==> src/rtl/sys_bus_arbiter.sv <==
// Two-master round-robin arbiter that sequences single-beat bus transfers through ALE/CMD/WAIT/DONE.
// Optional WAIT timeout abort is enabled by defining BUS_ARB_TIMEOUT_EN.
module sys_bus_arbiter #(
    parameter int MEM_WIDTH = 8,
    parameter int MEM_DEPTH = 8,
    parameter int TIMEOUT   = 15
) (
    input  logic                 i_clk,
    input  logic                 i_rst_n,
    input  logic                 i_m0_req,
    input  logic                 i_m0_we,
    input  logic [MEM_DEPTH-1:0] i_m0_addr,
    input  logic [MEM_WIDTH-1:0] i_m0_wdata,
    output logic                 o_m0_gnt,
    output logic                 o_m0_done,
    output logic                 o_m0_err,
    output logic [MEM_WIDTH-1:0] o_m0_rdata,
    input  logic                 i_m1_req,
    input  logic                 i_m1_we,
    input  logic [MEM_DEPTH-1:0] i_m1_addr,
    input  logic [MEM_WIDTH-1:0] i_m1_wdata,
    output logic                 o_m1_gnt,
    output logic                 o_m1_done,
    output logic                 o_m1_err,
    output logic [MEM_WIDTH-1:0] o_m1_rdata,
    output logic                 o_ale_en,
    output logic                 o_bus_read_en,
    output logic                 o_bus_write_en,
    output logic [MEM_DEPTH-1:0] o_addr_input,
    output logic [MEM_WIDTH-1:0] o_data_write,
    input  logic [MEM_WIDTH-1:0] i_data_read,
    input  logic                 i_bus_ready,
    output logic                 o_busy
);

    // state  | meaning
    // IDLE   | arbitrate, latch winner's operands
    // ALE    | address latch strobe
    // CMD    | read or write strobe
    // WAIT   | wait for bus_ready (or timeout)
    // DONE   | completion pulse to owner, update last
    typedef enum logic [2:0] {
        S_IDLE = 3'd0,
        S_ALE  = 3'd1,
        S_CMD  = 3'd2,
        S_WAIT = 3'd3,
        S_DONE = 3'd4
    } state_t;

    state_t                 r_state;
    state_t                 w_next;
    logic                   r_last;
    logic                   r_owner;
    logic                   r_we;
    logic [MEM_DEPTH-1:0]   r_addr;
    logic [MEM_WIDTH-1:0]   r_wdata;
    logic [MEM_WIDTH-1:0]   r_rdata0;
    logic [MEM_WIDTH-1:0]   r_rdata1;
    logic                   w_grant;
    logic                   w_gid;
    logic                   w_timeout;

`ifdef BUS_ARB_TIMEOUT_EN
    logic [4:0]             r_cnt;
    logic                   r_err;
    assign w_timeout = (r_cnt == 5'(TIMEOUT - 1));
`else
    assign w_timeout = 1'b0;
`endif

    always_ff @(posedge i_clk or negedge i_rst_n) begin
        if (!i_rst_n) r_state <= S_IDLE;
        else          r_state <= w_next;
    end

    always_comb begin
        w_next  = r_state;
        w_grant = 1'b0;
        w_gid   = 1'b0;
        case (r_state)
            S_IDLE: begin
                w_grant = i_m0_req | i_m1_req;
                // On a tie the master not served last wins; last resets to 1 so m0 wins first.
                if (i_m0_req && i_m1_req) w_gid = ~r_last;
                else                      w_gid = i_m1_req;
                if (w_grant) w_next = S_ALE;
            end
            S_ALE:  w_next = S_CMD;
            S_CMD:  w_next = S_WAIT;
            S_WAIT: if (i_bus_ready || w_timeout) w_next = S_DONE;
            S_DONE: w_next = S_IDLE;
            default: w_next = S_IDLE;
        endcase
    end

    always_ff @(posedge i_clk or negedge i_rst_n) begin
        if (!i_rst_n) begin
            r_last   <= 1'b1;
            r_owner  <= 1'b0;
            r_we     <= 1'b0;
            r_addr   <= '0;
            r_wdata  <= '0;
            r_rdata0 <= '0;
            r_rdata1 <= '0;
        end else begin
            if (w_grant) begin
                r_owner <= w_gid;
                r_we    <= w_gid ? i_m1_we    : i_m0_we;
                r_addr  <= w_gid ? i_m1_addr  : i_m0_addr;
                r_wdata <= w_gid ? i_m1_wdata : i_m0_wdata;
            end
            if (r_state == S_WAIT && i_bus_ready && !r_we) begin
                if (r_owner) r_rdata1 <= i_data_read;
                else         r_rdata0 <= i_data_read;
            end
            if (r_state == S_DONE) r_last <= r_owner;
        end
    end

`ifdef BUS_ARB_TIMEOUT_EN
    always_ff @(posedge i_clk or negedge i_rst_n) begin
        if (!i_rst_n) begin
            r_cnt <= '0;
            r_err <= 1'b0;
        end else begin
            if (r_state == S_CMD)       r_cnt <= '0;
            else if (r_state == S_WAIT) r_cnt <= r_cnt + 5'd1;
            // bus_ready in the same cycle as the timeout still counts as success.
            if (r_state == S_CMD)       r_err <= 1'b0;
            else if (r_state == S_WAIT) r_err <= w_timeout && !i_bus_ready;
        end
    end
    assign o_m0_err = (r_state == S_DONE) && !r_owner && r_err;
    assign o_m1_err = (r_state == S_DONE) &&  r_owner && r_err;
`else
    assign o_m0_err = 1'b0;
    assign o_m1_err = 1'b0;
`endif

    assign o_busy         = (r_state != S_IDLE);
    assign o_ale_en       = (r_state == S_ALE);
    assign o_bus_write_en = (r_state == S_CMD) &&  r_we;
    assign o_bus_read_en  = (r_state == S_CMD) && !r_we;
    assign o_addr_input   = o_busy ? r_addr  : '0;
    assign o_data_write   = o_busy ? r_wdata : '0;
    assign o_m0_gnt       = o_busy && !r_owner;
    assign o_m1_gnt       = o_busy &&  r_owner;
    assign o_m0_done      = (r_state == S_DONE) && !r_owner;
    assign o_m1_done      = (r_state == S_DONE) &&  r_owner;
    assign o_m0_rdata     = r_rdata0;
    assign o_m1_rdata     = r_rdata1;

endmodule
==> config.mk <==
export PLATFORM = ihp-sg13g2
export DESIGN_NAME = sys_bus_arbiter
export DESIGN_NICKNAME = d
export VERILOG_FILES = /design/src/rtl/sys_bus_arbiter.sv
export SDC_FILE = /design/constraint.sdc
export NUM_CORES = 1
export LEC_CHECK = 0
export BUFFER_PORTS_ARGS = -buffer_cell sg13g2_buf_1
export CAP_MARGIN = 10
export CORE_UTILIZATION = 44
export DETAILED_ROUTE_END_ITERATION = 10
export GPL_TIMING_DRIVEN = 0
export HOLD_SLACK_MARGIN = 0.12
export PLACE_DENSITY_LB_ADDON = 0.1
export RECOVER_POWER = 100
export SLEW_MARGIN = 20
export SYNTH_ARGS = -nofsm -noshare
export SYNTH_HDL_FRONTEND = slang
export SYNTH_SLANG_ARGS = --single-unit
==> constraint.sdc <==
create_clock -name i_clk -period 1 [get_ports i_clk]
set_clock_uncertainty 0.1 [all_clocks]
set_input_delay 0.1 -clock i_clk [delete_from_list [all_inputs] [get_ports i_clk]]
set_output_delay 0.1 -clock i_clk [all_outputs]
set_load 0.02 [all_outputs]
======== Word-level counts from Yosys, hierarchy flattened ========
Cells that the tools add are included.
storage, ports and cells
  register bits after elaboration ......... 38
  input port bits ......................... 47
operators by class
  equal/unequal tests ..................... 6
  multiplexer cells ....................... 11
  bitwise gates (word level) .............. 3
  reductions and logical operators ........ 16
operators by type and width
  kind                number
  $mux 8              4
  $pmux 3 s4          1
  $logic_and 1x1->1   9
  $eq 3x2->1 const B  2
  $mux 3              2
  $reduce_and 2->1    3
  $mux 1              4
  $ne 2x2->1 const B  2
  $eq 3x1->1 const B  1
  $eq 3x3->1 const B  1
  $logic_not 3->1     1
  $reduce_bool 3->1   1
  $logic_not 1->1     2
  $not 1->1           2
  $or 1x1->1          1

======== Longest topological paths before layout ========
  depth after elaboration ................. 4
  depth in mapped cells ................... 6

======== Worst setup path after synthesis ========
Ideal clock, no wire load.
  kind .................................... register to register
  start ................................... register r_state[1]
  end ..................................... register r_addr[0]
  library setup time ...................... 0.117 ns
  arrival ................................. 0.844 ns
  required time ........................... 0.783 ns
  setup slack ............................. -0.061 ns
  stages on the path, launching flop included .. 7
  buffers on the path ..................... 2
  period minus slack after synthesis ...... 1.061 ns
  path through ............................ dfrbpq_1 > nor3_2 > nand3_1 > buf_4 > buf_4 > a221oi_1 > a21o_1
on the way
  cells in the longest elaborated chain, start to end .. 3
ends and longest elaborated chain
  item                    line  source
  from (decl)             50    state_t r_state;
  from (signal assigned)  73    else r_state <= w_next;
  $logic_not 3->1 (*)     80    case (r_state)
  $mux 1                  80
  $mux 8                  109   r_addr <= w_gid ? i_m1_addr : i_m0_addr;
  to (signal assigned)    109
  to (decl)               55    logic [MEM_DEPTH-1:0] r_addr;
Mark *: on every way between the ends. The rest lies on a longest branch, timed or not.
A chain may end at the register's enable or synchronous reset.

======== Worst setup path after layout ========
  start ................................... register r_state[0]
  end ..................................... register r_state[1]
on the way
  cells in the longest elaborated chain, start to end .. 3
ends and longest elaborated chain
  item                                                  line
  $eq 3x2->1 / $logic_not 3->1 (equally long branches)  80
  $ne 2x2->1 (no line)                                  n/a
  $reduce_and 2->1 (no line)                            n/a
Parallel ways exist; a longest one is shown, timed or not.

==> out/metrics.csv <==
stage;metric;value;unit
run_status;outcome;complete, but fails checks;
run_status;failing checks;negative setup slack;
layout;layout cell share with drive strength beyond 1;21.95;%
pwr;pwr/cell area;1264;nW/um^2
route;Metal4 wire len;362;um
route;Iter 0 DRT Violations;111;
critical_path;cell mode on critical path;buf_1;
placed_design;Inst Count DP;285;
route;WL Metal2;5230;um
floorplan;I/O pin count;89;
layout;Layout fillers;257;
synth;Synth cell types;23;
timing;final worst slack;-0.2123;ns
timing;Tmin final;1.212;ns
critical_path;endpoint type of the worst setup path;register;
clocking;Clock Path Buffers;2;
job;max-cap viol count;0;
floorplan;total die area;14950;um^2
placed_design;DPL Wire Length;5928;um
placed_design;routability congestion estimate;0.5542;
pwr;VDD IR-drop max;11.97;mV
global_routing;GRT Overall Usage;8.916;%
critical_path;crit-path max FO;6;
synth;Avg Cell Area, Syn;18.20;um^2
route;routed len/inst;25.82;um
clocking;# H-tree levels;3;
critical_path;Worst path max stage delay;0.20;ns
route;DRC errors left;0;
global_routing;largest net degree at the start of global routing;9;
synth;top-area cell type share of the netlist area;55.58;%
layout;Design Area, Final;5768;um^2
critical_path;critical path class;reg2reg;
pwr;static leakage;156.7;nW
global_routing;initial antenna violation count;0;
clocking;clk sinks;38;
layout;Post-Layout Cell Count;369;
global_routing;GRT overflow;0;
critical_path;Bufs and invs on worst path;8;
critical_path;CP Data Required Time;0.98;ns
critical_path;crit-path cells;buf_1 > buf_2 > nor2_2 > buf_1 > buf_1 > buf_1 > buf_1 > buf_1 > buf_1 > nor3_2;
layout;P&R area growth vs syn;72.21;%
synth;Synth area leader;dfrbpq_1;
floorplan;TAP cells;0;
floorplan;Core Footprint;7225;um^2
critical_path;Critical Path AT;1.20;ns
timing;period utilisation layout;121.2;%
layout;area of the multi-input gates;1239;um^2
placed_design;Placed Area;4097;um^2
timing;pins over their fanout limit;0;
global_routing;vias in the first global route;2096;
placed_design;pre-CTS setup slack;-0.4631;ns
route;Routed WL;9526;um
route;Metal3 routed WL;3933;um
clocking;CTS Buf Count;9;
critical_path;worst setup path start;r_state[0]$_DFFE_PN0P_;
synth;synth warn;1;
timing;worst slew pin tran;0.2398;ns
timing;Final Hold Violating Endpoints;0;
clocking;root buf cell;buf_4;
layout;register area;1867;um^2
critical_path;reg-to-reg startpoint;r_state[0]$_DFFE_PN0P_;
timing;Slew Viols, Final;0;
critical_path;CP top delay family;buffers and inverters;
layout;NumNets Final;411;
layout;post-layout util;79.83;%
route;via count;1975;
hold_path;min-delay worst type;in2async;
timing;Slew headroom;90.44;%
critical_path;Startpoint Class;register;
timing;Fmax;0.8249;GHz
clocking;CTS tree;done;
synth;Synth Register Bits;38;
placed_design;number of port buffers;86;
synth;main flop type after synthesis;dfrbpq_1;
critical_path;Critical-path top delay cell;dfrbpq_2;
synth;post-synthesis sequential area ratio;55.58;%
timing;RSZ-0062 raised after global routing;yes;
clocking;Worst-path clk slew;0.04;ns
route;Via density;5.352;
route;drt pass-1 iters;4;
floorplan;Die Y;122.3;um
timing;final setup fails;58;
floorplan;initial core utilization;46.36;%
floorplan;Core Rows;22;
synth;largest cells by area after synthesis;dfrbpq_1 (56%), mux2_1 (8.7%), a221oi_1 (7.4%);
global_routing;global-route wire length before repair;14350;um
floorplan;Die W;122.3;um
layout;ANT cells;0;
clocking;worst-skew pair later-pin latency;0.23;ns
route;Final ANT Viol Nets;0;
timing;setup TNS;-8.499;ns
synth;Post-Syn Area;3349;um^2
synth;Syn Inst Count;184;
[routing by layer]
layer	global-route usage, %	part of all wire (%)	up-vias
Metal5	0	0	-
Metal4	0.1280	3.8	0
Metal3	12.94	41	51
Metal1	-	-	1011
Metal2	23.90	55	913
[what timing repair did]
| item | 4_1_cts | 5_1_grt |
|---|---|---|
| setup buffers | 34 | 4 |
| gates resized for setup | 79 | 22 |
| pin swaps | 8 | 5 |
| endpoints found under the setup margin | 57 | 59 |
| hold endpoints to repair | 36 | 0 |
| hold buffers | 44 | 0 |
[state kept, by name, summed over array words and instances, names as in the netlist]
name	flops
r_owner	1
r_wdata	8
r_addr	8
o_m0_rdata	8
r_state	3
r_we	1
o_m1_rdata	8
r_last	1
[where the power goes]
part / internal (mW) / total (mW) / switching [mW]
registers: 3.03 / 3.27 / 0.236
clock network: 0.392 / 0.762 / 0.370
logic: 1.81 / 3.26 / 1.46
total: 5.23 / 7.29 / 2.06
[stage by stage]
| step | power [mW] | hold slack [ns] |
|---|---|---|
| final | 7.293 | 0.1558 |
| after global routing | 7.636 | 0.1609 |
| after CTS | 6.957 | 0.1414 |
| after detailed placement | 5.360 | 0.1816 |
| after global placement | 5.279 | 0.1813 |
| after floorplan | 4.589 | 0.09701 |
[layout by cell type (no fill, tap or decap)]
cell and n:
a21o_1 17, a21oi_1 1, a221oi_1 17, a22oi_1 1, and2_2 1, and3_1 2, buf_1 94, buf_16 5
buf_2 20, buf_4 15, buf_8 17, dfrbpq_1 35, dfrbpq_2 3, dlygate4sd3_1 44, inv_1 39, inv_2 1
mux2_1 16, nand2_1 1, nand2_2 4, nand2b_1 2, nand3_1 2, nand3b_1 1, nor2_1 3, nor2_2 2
nor2b_1 10, nor2b_2 7, nor3_2 6, or2_1 1, tielo 2
[path summary, 6_finish.rpt]
kind / endpoint / slack (ns) / depth (start not counted)
hold / removal: r_owner$_DFFE_PN0P_ / 0.16 / 2
min in group i_clk: r_last$_DFFE_PN1P_ / 0.20 / 2
max in group asynchronous: o_m1_rdata[5]$_DFFE_PN0P_ / 0.07 / 4
hold reg to reg: r_last$_DFFE_PN1P_ / 0.20 / 2
setup / recovery: r_state[1]$_DFFE_PN0P_ / -0.21 / 10
setup reg to reg: r_state[1]$_DFFE_PN0P_ / -0.21 / 10
[cell families after synthesis]
kind of cell | count (synthesis) | share of synthesized area, %
compound gates | 36 | 14.41
flops | 38 | 55.58
buf+inv | 51 | 9.643
other cells | 1 | 0.2167
mux | 16 | 8.667
simple gates | 42 | 11.48
[Yosys cell counts, types with 2 or more instances]
library cell / n
nand2_1: 4
buf_2: 4
a221oi_1: 17
nor2_1: 5
buf_1: 7
dfrbpq_1: 38
a21o_1: 17
nand2b_1: 2
nor3_1: 5
and3_1: 2
nand3_1: 2
inv_1: 38
buf_4: 2
nor2b_1: 17
mux2_1: 16
[final cells by class]
class / count / area share, %
tie cells: 2 / 0.2517
flip-flops and latches: 38 / 32.37
inverters: 38 / 3.617
plain buffers: 12 / 3.712
multi-input cells: 94 / 21.48
repair buffers: 169 / 35.48
clock inverters: 2 / 0.1887
clock buffers: 14 / 2.894
Power figures use the tool's default switching activity.
